<file path="src/rtl/matrix_op_sequencer_if.sv">
// Bundle of command, bank, ALU, result-write and status signals around
// matrix_op_sequencer. The master modport is the sequencer itself; the slave
// modport is its surroundings (command decoder, register banks, ALU).
//
// Handshake: start is a single-cycle strobe that is only sampled while the
// sequencer is idle; anything presented while busy or during the done cycle
// is dropped. done (with err) is a one-cycle completion pulse, and w_en
// qualifies w_addr/w_data for exactly one cycle per written element.
interface matrix_op_sequencer_if #(
  parameter int DW = 8,
  parameter int AW = 5
);
  logic          start;
  logic [2:0]    op;
  logic [2:0]    size;
  logic [AW-1:0] a_addr;
  logic [AW-1:0] b_addr;
  logic [DW-1:0] a_rdata;
  logic [DW-1:0] b_rdata;
  logic [2:0]    alu_op;
  logic [DW-1:0] alu_r1;
  logic [DW-1:0] alu_r2;
  logic [2:0]    alu_size;
  logic [DW-1:0] alu_res;
  logic          w_en;
  logic [AW-1:0] w_addr;
  logic [DW-1:0] w_data;
  logic          busy;
  logic          done;
  logic          err;
  logic [2:0]    dbg_state;

  modport master (
    input  start, op, size, a_rdata, b_rdata, alu_res,
    output a_addr, b_addr, alu_op, alu_r1, alu_r2, alu_size,
           w_en, w_addr, w_data, busy, done, err, dbg_state
  );

  modport slave (
    output start, op, size, a_rdata, b_rdata, alu_res,
    input  a_addr, b_addr, alu_op, alu_r1, alu_r2, alu_size,
           w_en, w_addr, w_data, busy, done, err, dbg_state
  );
endinterface

</file>
<file path="src/rtl/matrix_op_sequencer.sv">
// Control FSM that walks the matrix ALU over N x N operands (N = 2..5).
// Elementwise ops take RD/EX per element; multM takes N RD/EX pairs to build
// a dot product in an accumulator and one WR to store it. Bank reads are
// synchronous: the address driven in RD returns data in the following EX.
// Element address is row*5 + col for every bank.
//
// Build option: define MATSEQ_SAT_EN to make the multM accumulator saturate
// to the signed DW-bit range instead of wrapping.
module matrix_op_sequencer #(
  parameter int DW   = 8,
  parameter int AW   = 5,
  parameter int NMIN = 2,
  parameter int NMAX = 5
) (
  input logic                    clk,
  input logic                    rst,
  matrix_op_sequencer_if.master  bus
);

  localparam logic [2:0] OP_MULTM  = 3'b010;
  localparam logic [2:0] OP_MULTMR = 3'b011;
  localparam logic [2:0] OP_DETM   = 3'b100;
  localparam logic [2:0] OP_TRANSM = 3'b101;
  localparam logic [2:0] OP_CLEAR  = 3'b111;

  typedef enum logic [2:0] {
    S_IDLE = 3'd0,
    S_RD   = 3'd1,
    S_EX   = 3'd2,
    S_WR   = 3'd3,
    S_DONE = 3'd4
  } state_t;

  state_t        state_q, state_d;
  logic [2:0]    op_q, op_d;
  logic [2:0]    size_q, size_d;
  logic [2:0]    i_q, i_d;
  logic [2:0]    j_q, j_d;
  logic [2:0]    k_q, k_d;
  logic [DW-1:0] acc_q, acc_d;
  logic          err_q, err_d;

  logic          is_mult;
  logic          last_col;
  logic          last_row;
  logic          last_k;
  logic [DW-1:0] acc_base;
  logic [DW:0]   acc_sum;
  logic [DW-1:0] acc_next;

  function automatic logic [AW-1:0] elem_addr(input logic [2:0] r, input logic [2:0] c);
    return AW'(r) * AW'(5) + AW'(c);
  endfunction

  assign is_mult  = (op_q == OP_MULTM);
  assign last_col = (j_q == size_q - 3'd1);
  assign last_row = (i_q == size_q - 3'd1);
  assign last_k   = (k_q == size_q - 3'd1);

  // Dot-product step: restart at k==0, then add one product per EX with one
  // guard bit so overflow can be detected for the saturating build.
  always_comb begin
    acc_base = (k_q == 3'd0) ? '0 : acc_q;
    acc_sum  = {acc_base[DW-1], acc_base} + {bus.alu_res[DW-1], bus.alu_res};
`ifdef MATSEQ_SAT_EN
    if (acc_sum[DW] != acc_sum[DW-1]) begin
      acc_next = acc_sum[DW] ? {1'b1, {(DW-1){1'b0}}} : {1'b0, {(DW-1){1'b1}}};
    end else begin
      acc_next = acc_sum[DW-1:0];
    end
`else
    acc_next = acc_sum[DW-1:0];
`endif
  end

  // State and datapath registers; reset also aborts any command in flight.
  always_ff @(posedge clk) begin
    if (rst) begin
      state_q <= S_IDLE;
      op_q    <= '0;
      size_q  <= '0;
      i_q     <= '0;
      j_q     <= '0;
      k_q     <= '0;
      acc_q   <= '0;
      err_q   <= 1'b0;
    end else begin
      state_q <= state_d;
      op_q    <= op_d;
      size_q  <= size_d;
      i_q     <= i_d;
      j_q     <= j_d;
      k_q     <= k_d;
      acc_q   <= acc_d;
      err_q   <= err_d;
    end
  end

  // Next-state, index stepping and all outputs for the current state.
  always_comb begin
    state_d = state_q;
    op_d    = op_q;
    size_d  = size_q;
    i_d     = i_q;
    j_d     = j_q;
    k_d     = k_q;
    acc_d   = acc_q;
    err_d   = err_q;

    bus.a_addr    = '0;
    bus.b_addr    = '0;
    bus.alu_op    = '0;
    bus.alu_r1    = '0;
    bus.alu_r2    = '0;
    bus.alu_size  = size_q;
    bus.w_en      = 1'b0;
    bus.w_addr    = '0;
    bus.w_data    = '0;
    bus.busy      = 1'b0;
    bus.done      = 1'b0;
    bus.err       = 1'b0;
    bus.dbg_state = state_q;

    case (state_q)
      S_IDLE: begin
        if (bus.start) begin
          op_d   = bus.op;
          size_d = bus.size;
          i_d    = '0;
          j_d    = '0;
          k_d    = '0;
          if (bus.size < 3'(NMIN) || bus.size > 3'(NMAX) || bus.op == OP_DETM) begin
            err_d   = 1'b1;
            state_d = S_DONE;
          end else begin
            state_d = S_RD;
          end
        end
      end

      S_RD: begin
        bus.busy = 1'b1;
        if (is_mult) begin
          bus.a_addr = elem_addr(i_q, k_q);
          bus.b_addr = elem_addr(k_q, j_q);
        end else begin
          bus.a_addr = (op_q == OP_TRANSM) ? elem_addr(j_q, i_q) : elem_addr(i_q, j_q);
          bus.b_addr = (op_q == OP_MULTMR) ? '0 : elem_addr(i_q, j_q);
        end
        state_d = S_EX;
      end

      S_EX: begin
        bus.busy   = 1'b1;
        bus.alu_r1 = bus.a_rdata;
        bus.alu_r2 = bus.b_rdata;
        if (is_mult) begin
          bus.alu_op = OP_MULTMR;
          acc_d      = acc_next;
          if (last_k) begin
            state_d = S_WR;
          end else begin
            k_d     = k_q + 3'd1;
            state_d = S_RD;
          end
        end else begin
          bus.alu_op = op_q;
          bus.w_en   = 1'b1;
          bus.w_addr = elem_addr(i_q, j_q);
          bus.w_data = (op_q == OP_CLEAR) ? '0 : bus.alu_res;
          if (!last_col) begin
            j_d     = j_q + 3'd1;
            state_d = S_RD;
          end else if (!last_row) begin
            j_d     = '0;
            i_d     = i_q + 3'd1;
            state_d = S_RD;
          end else begin
            state_d = S_DONE;
          end
        end
      end

      S_WR: begin
        bus.busy   = 1'b1;
        bus.w_en   = 1'b1;
        bus.w_addr = elem_addr(i_q, j_q);
        bus.w_data = acc_q;
        k_d        = '0;
        if (!last_col) begin
          j_d     = j_q + 3'd1;
          state_d = S_RD;
        end else if (!last_row) begin
          j_d     = '0;
          i_d     = i_q + 3'd1;
          state_d = S_RD;
        end else begin
          state_d = S_DONE;
        end
      end

      S_DONE: begin
        bus.done = 1'b1;
        bus.err  = err_q;
        err_d    = 1'b0;
        i_d      = '0;
        j_d      = '0;
        k_d      = '0;
        state_d  = S_IDLE;
      end

      default: begin
        state_d = S_IDLE;
      end
    endcase
  end

endmodule
</file>
<file path="src/flat_wrapper.sv">
// flat-port wrapper written by rule: the top's interface ports become plain ports
module matrix_op_sequencer_flat 
#(
  parameter int DW   = 8,
  parameter int AW   = 5,
  parameter int NMIN = 2,
  parameter int NMAX = 5
)
  (clk, rst, bus_start, bus_op, bus_size, bus_a_rdata, bus_b_rdata, bus_alu_res, bus_a_addr, bus_b_addr, bus_alu_op, bus_alu_r1, bus_alu_r2, bus_alu_size, bus_w_en, bus_w_addr, bus_w_data, bus_busy, bus_done, bus_err, bus_dbg_state);
  matrix_op_sequencer_if #(.DW(DW), .AW(AW)) bus_i ();
  input logic clk;
  input logic rst;
  input wire logic [$bits(bus_i.start)-1:0] bus_start;
  input wire logic [$bits(bus_i.op)-1:0] bus_op;
  input wire logic [$bits(bus_i.size)-1:0] bus_size;
  input wire logic [$bits(bus_i.a_rdata)-1:0] bus_a_rdata;
  input wire logic [$bits(bus_i.b_rdata)-1:0] bus_b_rdata;
  input wire logic [$bits(bus_i.alu_res)-1:0] bus_alu_res;
  output wire logic [$bits(bus_i.a_addr)-1:0] bus_a_addr;
  output wire logic [$bits(bus_i.b_addr)-1:0] bus_b_addr;
  output wire logic [$bits(bus_i.alu_op)-1:0] bus_alu_op;
  output wire logic [$bits(bus_i.alu_r1)-1:0] bus_alu_r1;
  output wire logic [$bits(bus_i.alu_r2)-1:0] bus_alu_r2;
  output wire logic [$bits(bus_i.alu_size)-1:0] bus_alu_size;
  output wire logic [$bits(bus_i.w_en)-1:0] bus_w_en;
  output wire logic [$bits(bus_i.w_addr)-1:0] bus_w_addr;
  output wire logic [$bits(bus_i.w_data)-1:0] bus_w_data;
  output wire logic [$bits(bus_i.busy)-1:0] bus_busy;
  output wire logic [$bits(bus_i.done)-1:0] bus_done;
  output wire logic [$bits(bus_i.err)-1:0] bus_err;
  output wire logic [$bits(bus_i.dbg_state)-1:0] bus_dbg_state;
  assign bus_i.start = bus_start;
  assign bus_i.op = bus_op;
  assign bus_i.size = bus_size;
  assign bus_i.a_rdata = bus_a_rdata;
  assign bus_i.b_rdata = bus_b_rdata;
  assign bus_i.alu_res = bus_alu_res;
  assign bus_a_addr = bus_i.a_addr;
  assign bus_b_addr = bus_i.b_addr;
  assign bus_alu_op = bus_i.alu_op;
  assign bus_alu_r1 = bus_i.alu_r1;
  assign bus_alu_r2 = bus_i.alu_r2;
  assign bus_alu_size = bus_i.alu_size;
  assign bus_w_en = bus_i.w_en;
  assign bus_w_addr = bus_i.w_addr;
  assign bus_w_data = bus_i.w_data;
  assign bus_busy = bus_i.busy;
  assign bus_done = bus_i.done;
  assign bus_err = bus_i.err;
  assign bus_dbg_state = bus_i.dbg_state;
  matrix_op_sequencer #(.DW(DW), .AW(AW), .NMIN(NMIN), .NMAX(NMAX)) u_core (.clk(clk), .rst(rst), .bus(bus_i));
endmodule
</file>
<file path="config.mk">
export PLATFORM = ihp-sg13g2
export DESIGN_NAME = matrix_op_sequencer_flat
export DESIGN_NICKNAME = d
export VERILOG_FILES = /design/src/rtl/matrix_op_sequencer_if.sv /design/src/rtl/matrix_op_sequencer.sv /design/src/flat_wrapper.sv
export SDC_FILE = /design/constraint.sdc
export NUM_CORES = 1
export LEC_CHECK = 0
export BUFFER_PORTS_ARGS = -buffer_cell sg13g2_buf_2
export CAP_MARGIN = 30
export CELL_PAD_IN_SITES_DETAIL_PLACEMENT = 1
export CELL_PAD_IN_SITES_GLOBAL_PLACEMENT = 1
export CORE_MARGIN = 24
export CORE_UTILIZATION = 42
export DETAILED_ROUTE_END_ITERATION = 12
export GPL_TIMING_DRIVEN = 0
export PLACE_DENSITY = 0.82
export REMOVE_ABC_BUFFERS = 1
export SLEW_MARGIN = 20
export SYNTH_ARGS = -nofsm -noshare
export SYNTH_HDL_FRONTEND = slang
export SYNTH_SLANG_ARGS = --single-unit
</file>
<file path="constraint.sdc">
create_clock -name clk -period 2.2 [get_ports clk]
set_clock_uncertainty 0.2 [all_clocks]
set_input_delay 0.33 -clock clk [delete_from_list [all_inputs] [get_ports clk]]
set_output_delay 0.33 -clock clk [all_outputs]
set_load 0.01 [all_outputs]
</file>
==> run metrics, run 1 <==
ANT cells 0; vias in the first global route 4,011; period utilisation layout 95.6%; Total GRT Usage 8.39%; simple-gate area share of the yosys netlist 31.6%; Core ar. 13,300 µm²; CTS clk-pin slew, worst paths 0.06 ns; Synth Cell Area 5860 µm²; post-DR vias/cell 6.28; multi-input logic area 4020 µm²; Critical Path Source Type register; commonest non-fill, non-tap cells in the layout 100 x buf_2, 55 x nand2_1, 54 x o21ai_1, 52 x nor2_1, 48 x a21oi_1; Worst Hold Launch u_core.err_q; yosys warns 1; largest area contributor in the netlist dfrbpq_1; commonest non-fill, non-tap cell in the layout buf_2; I/O Buffers 84; clock latency on the worst-skew pair 0.20 ns; final net count 666; final wirelength 17,800 µm; status finished clean; CP Capture Type output port; share of cells above drive strength 1 20.4%; min-delay worst type register to register; crit-path max FO 8; hold slack 0.0963 ns; Synth area leaders dfrbpq_1 23%, o21ai_1 8.4%, a21oi_1 7.6%; layout filler cell count 1,062; Layout area overhead 20.0%; initial antenna violation count 0; maxcap violations 0; # rows 30; DP Worst Slack -0.113 ns; xor and xnor area share after synthesis 5.95%; CTS tree built; initial core utilization 43.9%; final hold violation count 0; Num CTS Buffers 5; CTS H-tree depth 2; worst path arrival time 1.57 ns; Worst Setup SP u_core.k_q[0]; Final Max Tran Viols 0; leak pwr 0.352 µW; Final Setup Violations 0; tap cell count 0; die height 166 µm; Post-DRT Antenna Nets 0; Synth Register Bits 27; Max-slew headroom 83.4%; Vias 3,970; PD cells 157 nW/µm²; setup TNS 0 ns; Achievable Freq 476 MHz; Synth cell types 34; clock tree sinks 27; pins over their fanout limit 0; GRT overflow 0; Yosys top cell area share 22.6%; Mapped Cells 511; Required @ worst endpoint 1.67 ns; post-synthesis compound-gate area fraction 26.6%; CP Class register to output port; Synth Flop Type dfrbpq_1; storage element area 1330 µm²; drc violations 0; largest net degree at the start of global routing 9; total power 1100 µW; fin util 52.7%; first-iteration detailed-routing DRC count 254; Root Buffer buf_4; Worst Tran Pin Value 0.416 ns; min cycle time layout 2.10 ns; synthesized area per cell 11.5 µm²; global placement routability congestion 0.503; 1st-pass router iterations 4; r2r startpoint u_core.j_q[2]; dpl hpwl 14,200 µm; largest family of logic cells by synthesized area simple AND/OR/NAND/NOR gates; WL/cell 28.1 µm; hold_buf cts 0; clock buffer depth 2; die area 27,600 µm²; first-pass GRT wire length 27,800 µm; top-level I/O count 85; register area share after synthesis 22.6%; post-synthesis mux area share 4.06%; Worst IR Drop VDD 3.13 mV; die span in x 166 µm; PnR worst setup slack 0.0974 ns
worst max-delay path: stages (launching register included):
cell and delay, ns:
dfrbpq_1 0.18, buf_1 0.17, buf_2 0.17, o21ai_1 0.08
a21oi_1 0.11, nor2_1 0.05, a21o_1 0.11, a221oi_1 0.18
nor3_1 0.08, or3_1 0.16, buf_2 0.08
per-layer routing:
layer	GRT usage, %	routed length [µm]	up-vias
Metal1	-	-	1983
Metal2	22.8	10100	1874
Metal3	11.5	6840	111
Metal4	0.653	838	2
Metal5	0	7	-
registers in the layout (all words and copies together), names as in the netlist:
register and count:
u_core.acc_q 8, u_core.bus.alu_size 3, u_core.bus.dbg_state 3, u_core.err_q 1
u_core.i_q 3, u_core.j_q 3, u_core.k_q 3, u_core.op_q 3
kinds of logic after synthesis:
group                     count (synthesis)
xor gates and xnor gates                 24
other                                     1
muxes                                    12
DFF                                      27
and+or+nand+nor                         217
AOI/OAI and AO/OA                       154
buffers and inverters                    76
through the flow:
| step | instance area [µm²] | instances |
|---|---|---|
| floorplan | 5650 | 487 |
| detailed placement | 6790 | 622 |
| CTS | 6930 | 631 |
| global route | 7020 | 632 |
| finish | 7020 | 632 |
| global placement | 6420 | 571 |
timing repair:
item,CTS,global route
setup endpoints to repair,14,13
cloned,0,0
setup buffers,5,4
pin swaps,0,2
gates resized for setup,17,27
synth_stat cells (2+ instances only):
cell and instances:
nand2b_1 19, and2_1 32, buf_1 46, nor4_1 3, a21oi_1 49, and3_1 4
a221oi_1 14, nand3b_1 2, or2_1 4, xor2_1 7, xnor2_1 17, nand4_1 3
nor2_1 53, nand2_1 57, inv_1 26, a22oi_1 27, nor3_1 12, mux2_1 11
nor2b_1 14, or3_1 4, buf_2 2, nand3_1 5, dfrbpq_1 27, o21ai_1 54
a21o_1 10
power by group:
part	switching (µW)	internal [µW]	total, µW
logic	122	82.1	204
clock network	112	85.7	198
registers	16.4	682	698
total	250	850	1100
final timing paths:
path,end,slack [ns],cells past startpoint
worst max-delay path,bus_a_addr[3],0.1,10
worst min-delay path,u_core.err_q,0.1,2
worst max register to register,u_core.i_q[1],0.22,9
worst min register to register,u_core.err_q,0.1,2
cell type report:
type / instances / share of cell area (%)
tie cells: 27 / 2.79
multi-input cells: 407 / 57.2
repair buffers: 139 / 17.9
clock inverters: 1 / 0.0775
inverters: 26 / 2.14
flip-flops and latches: 27 / 18.9
clock buffers: 5 / 1.03
Note: power is estimated with default switching activity, not from simulation.
==> inputs of run 2 (changes only) <==
--- a/config.mk
+++ b/config.mk
@@ -11,9 +11,10 @@
 export CELL_PAD_IN_SITES_GLOBAL_PLACEMENT = 1
 export CORE_MARGIN = 24
 export CORE_UTILIZATION = 42
+export CTS_CLUSTER_DIAMETER = 40
 export DETAILED_ROUTE_END_ITERATION = 12
 export GPL_TIMING_DRIVEN = 0
-export PLACE_DENSITY = 0.82
+export PLACE_DENSITY_LB_ADDON = 0.1
 export REMOVE_ABC_BUFFERS = 1
 export SLEW_MARGIN = 20
 export SYNTH_ARGS = -nofsm -noshare
==> constraint.sdc (replaced) <==
create_clock -name clk -period 2 [get_ports clk]
set_clock_uncertainty 0.2 [all_clocks]
set_input_delay 0.3 -clock clk [delete_from_list [all_inputs] [get_ports clk]]
set_output_delay 0.3 -clock clk [all_outputs]
set_load 0.01 [all_outputs]
==> run 2 against run 1 <==
  * Combinational power grew 13%
  * Non-clock buffer count grew 15
  * Cell count grew 2.4%
  * Sequential share of layout area shrank 0.75 points
  * Global-route usage shrank 0.091 points
  * Hold slack lost 0.026 ns
  * Sequential cell count is the same
  * Clock-buffer cell count is the same
  * Via count grew 1.5%
  * Design area grew 5.4%
  * Critical endpoint is now bus_a_addr[4]
==> run metrics, run 2 (same netlist as run 1, synthesis figures left out) <==
WP buf/inv 3; vias in the first global route 4,044; delay of the slowest critical-path stage 0.22 ns; Required @ worst endpoint 1.50 ns; share of power burned in registers 62.6%; sw power 285 µW; Cell Chain, Critical Path buf_8 -> buf_8 -> or2_1 -> nand2_1 -> a22oi_1 -> o21ai_1 -> a221oi_1 -> o21ai_1 -> nor3_2 -> buf_2; final hold violation count 0; min cycle time layout 1.90 ns; die area 27,600 µm²; hold depth 3; Total GRT Usage 8.30%; non-filler instance count after layout 647; Critical Path Source Type register; Layout area overhead 26.4%; max reg flops 8; top-level I/O count 85; first-iteration detailed-routing DRC count 309; Pint 941 µW; Core ar. 13,300 µm²; Num CTS Buffers 5; cell area after layout 7400 µm²; drc violations 0; PD cells 166 nW/µm²; clock tree sinks 27; post-DR vias/cell 6.23; proportion of power drawn by combinational gates 18.9%; Final Setup Violations 0; ANT cells 0; Final Max Tran Viols 0; CTS H-tree depth 2; fin util 55.5%; clock latency on the worst-skew pair 0.20 ns; WL/cell 27.4 µm; Max-slew headroom 85.5%; final net count 681; GRT overflow 0; initial antenna violation count 0; global placement routability congestion 0.577; Worst IR Drop VDD 2.14 mV; Worst Hold Launch bus_size[0]; initial core utilization 43.9%; dpl hpwl 14,100 µm; commonest non-fill, non-tap cell in the layout buf_2; CP delay by family, top compound AO/OA/AOI/OAI gates; hold slack 0.0702 ns; tap cell count 0; die height 166 µm; status finished clean; pins over their fanout limit 0; leak pwr 0.338 µW; Crit-path slowest cell dfrbpq_2; die span in x 166 µm; Post-DRT Antenna Nets 0; period utilisation layout 95.0%; crit-path max FO 8; first-pass GRT wire length 27,300 µm; CP Class register to output port; switch share 23.3%; share of cells above drive strength 1 24.6%; final wirelength 17,700 µm; worst r2r path cells 7; Placed Area 6780 µm²; 1st-pass router iterations 4; Largest Register u_core.acc_q; clock network power share 18.5%; layout filler cell count 1,034; # rows 30; CTS tree built; worst path arrival time 1.40 ns; r2r startpoint u_core.acc_q[0]; I/O Buffers 84; largest net degree at the start of global routing 9; min-delay worst type input pin to register; placed cells 621; PnR worst setup slack 0.100 ns; R2R Setup Slk 0.18 ns; CP Capture Type output port; Hold Path Sink u_core.bus.alu_size[0]; Root Buffer buf_4; commonest non-fill, non-tap cells in the layout 92 x buf_2, 54 x o21ai_1, 52 x nand2_1, 49 x nor2_1, 46 x a21oi_1; Achievable Freq 526 MHz; DP Worst Slack -0.245 ns; R2R Path End u_core.acc_q[7]; Vias 4,031; maxcap violations 0; CTS clk-pin slew, worst paths 0.05 ns; Worst Tran Pin Value 0.364 ns; clock buffer depth 2
-- run 2: cell count changes in the layout (fill, tap and decap cells not counted), moves of 3 or more --
cell and change:
buf_2 -8, nor2_1 -3, buf_1 +9, buf_8 +8, dfrbpq_1 -9, nor2_2 +3
dfrbpq_2 +9, nand2_2 +3, nand2_1 -3, buf_4 +5
-- run 2: worst max-delay path by stage --
stage	from	endpoint	slack, ns	cells past startpoint
after global routing	u_core.i_q[2]	bus_a_addr[3]	-0.02	10
after floorplan	u_core.bus.dbg_state[2]	bus_w_addr[1]	-0.03	6
final	u_core.j_q[0]	bus_a_addr[4]	0.10	10
after global placement	u_core.bus.dbg_state[2]	bus_w_addr[2]	-0.85	7
after detailed placement	u_core.bus.dbg_state[2]	bus_w_addr[2]	-0.24	10
after CTS	u_core.op_q[1]	bus_a_addr[4]	0.003	10
-- run 2: per-stage QoR --
step / setup TNS [ns] / power (µW)
2_1_floorplan: -0.0524 / 893
3_3_place_gp: -10.90 / 976
3_5_place_dp: -1.70 / 992
4_1_cts: 0 / 1220
5_1_grt: -0.0294 / 1280
6_report: 0 / 1230
-- run 2: power by group through the flow --
stage	clock [µW]	combinational, µW	sequential, µW
after floorplan	0	116	777
after global placement	0	195	781
after detailed placement	0	215	777
after CTS	232	224	766
after global routing	251	256	769
final	227	231	768
-- run 2: worst min-delay path, stage by stage --
cell and delay, ns:
buf_2 0.06, nand2_1 0.03, a21oi_1 0.05
-- run 2: per-layer routing --
layer   GRT usage [%]  up-vias  wire [µm]
Metal1              -     2011          -
Metal2           20.9     1905       9140
Metal3           13.1      113       7930
Metal4         0.0637        2        667
Metal5              0        -          7
-- run 2: what timing repair did --
item | CTS | global route
hold endpoints to repair | 0 | 0
pin swaps | 4 | 9
gates cloned | 0 | 0
resized for setup | 54 | 43
setup endpoints to repair | 24 | 21
setup buffers | 8 | 17
hold buffers | 0 | 0
-- run 2: layout make-up --
class                      count  area [µm²]  area share [%]
tie                           27         196            2.65
sequential                    27        1340            18.1
inverter                      26         154            2.08
clock buffer                   5        72.6           0.980
clock inverter                 1        5.44          0.0735
timing repair buffer         154        1560            21.0
multi-input combinational    407        4080            55.0
==> inputs of run 3 (changes only) <==
--- a/config.mk
+++ b/config.mk
@@ -6,11 +6,10 @@
 export NUM_CORES = 1
 export LEC_CHECK = 0
 export BUFFER_PORTS_ARGS = -buffer_cell sg13g2_buf_2
-export CAP_MARGIN = 30
+export CAP_MARGIN = 15
 export CELL_PAD_IN_SITES_DETAIL_PLACEMENT = 1
 export CELL_PAD_IN_SITES_GLOBAL_PLACEMENT = 1
-export CORE_MARGIN = 24
-export CORE_UTILIZATION = 42
+export CORE_UTILIZATION = 38
 export CTS_CLUSTER_DIAMETER = 40
 export DETAILED_ROUTE_END_ITERATION = 12
 export GPL_TIMING_DRIVEN = 0
==> constraint.sdc (replaced) <==
create_clock -name clk -period 1.7 [get_ports clk]
set_clock_uncertainty 0.2 [all_clocks]
set_input_delay 0.255 -clock clk [delete_from_list [all_inputs] [get_ports clk]]
set_output_delay 0.255 -clock clk [all_outputs]
set_load 0.01 [all_outputs]
==> run 3 against run 2 <==
  * The run now ends with setup timing unresolved
  * Utilization shrank 0.57 points
  * Sequential share of layout area decreased by 1.7 points
  * Global-route usage grew 1.5 points
  * Design area rose by 11%
  * Sequential cell count did not move
  * Non-clock buffer count increased by 57
  * Setup slack lost 0.29 ns
  * Total power up 22%
  * Via count rose by 6.6%
  * Sequential power rose by 18%
  * Hold slack worse by 0.040 ns
  * Critical path type unchanged
  * Critical endpoint is now bus_a_addr[3]
==> run metrics, run 3 (same netlist as run 1, synthesis figures left out) <==
first-pass GRT wire length 29,300 µm; CTS H-tree depth 2; Worst Setup SP u_core.i_q[1]; Achievable Freq 528 MHz; RSZ-0062 raised after global routing yes; largest net degree at the start of global routing 9; pins over their fanout limit 0; min-delay worst type input pin to register; CP Capture Type output port; dpl hpwl 13,800 µm; Post-DRT Antenna Nets 0; # rows 32; Max-slew headroom 84.5%; failing checks setup timing; min cycle time layout 1.89 ns; Core ar. 15,000 µm²; final net count 738; global placement routability congestion 0.501; leak pwr 0.391 µW; ANT cells 0; I/O Buffers 84; die span in x 159 µm; post-DR vias/cell 6.10; hold_buf cts 0; WL/cell 28.1 µm; Vias 4,296; initial core utilization 39.1%; Num CTS Buffers 5; Layout area overhead 40.6%; worst r2r path cells 9; final wirelength 19,800 µm; commonest non-fill, non-tap cells in the layout 108 x buf_2, 69 x buf_1, 54 x o21ai_1, 49 x nand2_1, 45 x nor2_1; Root Buffer buf_4; GRT overflow 0; crit-path max FO 5; die height 159 µm; Largest Register u_core.acc_q; Required @ worst endpoint 1.24 ns; PD cells 182 nW/µm²; die area 25,300 µm²; vias in the first global route 4,207; commonest non-fill, non-tap cell in the layout buf_2; Worst IR Drop VDD 5.25 mV; status complete, but fails checks; tap cell count 0; top-level I/O count 85; Critical Path Source Type register; clock latency on the worst-skew pair 0.20 ns; r2r startpoint u_core.k_q[2]; share of cells above drive strength 1 28.8%; 1st-pass router iterations 4; clock tree sinks 27; Total GRT Usage 9.84%; clock buffer depth 2; first-iteration detailed-routing DRC count 245; CTS tree built; initial antenna violation count 0; CTS clk-pin slew, worst paths 0.05 ns; Final Setup Violations 9; Critical Path Sink bus_a_addr[3]; CP Class register to output port; maxcap violations 0; layout filler cell count 1,163; Final Max Tran Viols 0; R2R Path End u_core.acc_q[7]; R2R Setup Slk 0.08 ns; total power 1500 µW; max reg flops 8; setup TNS -1.11 ns; drc violations 0; Worst Tran Pin Value 0.389 ns; worst path arrival time 1.44 ns; final hold violation count 0; PnR worst setup slack -0.194 ns; period utilisation layout 111%
run 3: changes by cell type in the layout (fill, tap and decap cells not counted), moves of 4 or more:
cell,previous run,this run
buf_8,9,24
nor2_2,5,9
a21oi_1,46,41
buf_4,17,11
dfrbpq_1,16,12
a21oi_2,3,8
buf_2,92,108
nor2_1,49,45
dfrbpq_2,11,15
buf_1,40,69
run 3: worst min-delay path by stage:
| stage | slack, ns | startpoint | cells after the start | to |
|---|---|---|---|---|
| floorplan | 0.06 | u_core.err_q | 2 | u_core.err_q |
| global placement | 0.07 | u_core.err_q | 2 | u_core.err_q |
| detailed placement | 0.08 | u_core.err_q | 2 | u_core.err_q |
| CTS | 0.02 | bus_op[1] | 3 | u_core.op_q[1] |
| global route | 0.01 | bus_op[1] | 3 | u_core.op_q[1] |
| finish | 0.03 | bus_size[0] | 3 | u_core.bus.alu_size[0] |
run 3: area by class of cell:
cell class	count	area, µm²	share of cell area (%)
clock inverter	1	5.44	0.0661
sequential	27	1350	16.4
tie	27	196	2.38
multi-input combinational	407	4120	50.1
inverter	26	171	2.07
timing repair buffer	211	2320	28.1
clock buffer	5	72.6	0.882
run 3: stage by stage:
step | utilization, % | hold slack [ns] | cells | setup WS (ns) | instance area [µm²]
2_1_floorplan | - | 0.0631 | 487 | -0.298 | 5650
6_report | 54.9 | 0.0300 | 704 | -0.194 | 8230
3_5_place_dp | 45.3 | 0.0777 | 621 | -0.605 | 6780
3_3_place_gp | 42.8 | 0.0726 | 571 | -1.07 | 6420
5_1_grt | 54.9 | 0.00985 | 704 | -0.296 | 8230
4_1_cts | 52.2 | 0.0234 | 679 | -0.192 | 7830
run 3: critical path, stage by stage (launching register included):
cell,delay [ns]
dfrbpq_2,0.21
buf_8,0.08
buf_16,0.07
buf_16,0.06
buf_1,0.07
a21o_1,0.10
o21ai_1,0.05
mux4_1,0.21
a21oi_2,0.09
nor3_1,0.06
or3_1,0.14
buf_2,0.08
run 3: power breakdown:
part	total (µW)	internal (µW)	switching (µW)
Sequential	907	886	21.1
Combinational	328	150	178
Clock	265	111	154
run 3: per-layer routing:
layer   wire, µm  track usage (%)  up-vias
Metal1         -                -     2122
Metal2     11400             27.6     2054
Metal3      7500             13.4      120
Metal4       871            0.160        0
Metal5         0                0        -
run 3: repair_timing:
item,CTS,global route
setup buffers,57,39
resized for setup,115,48
endpoints found under the setup margin,54,48
pin swaps,25,38
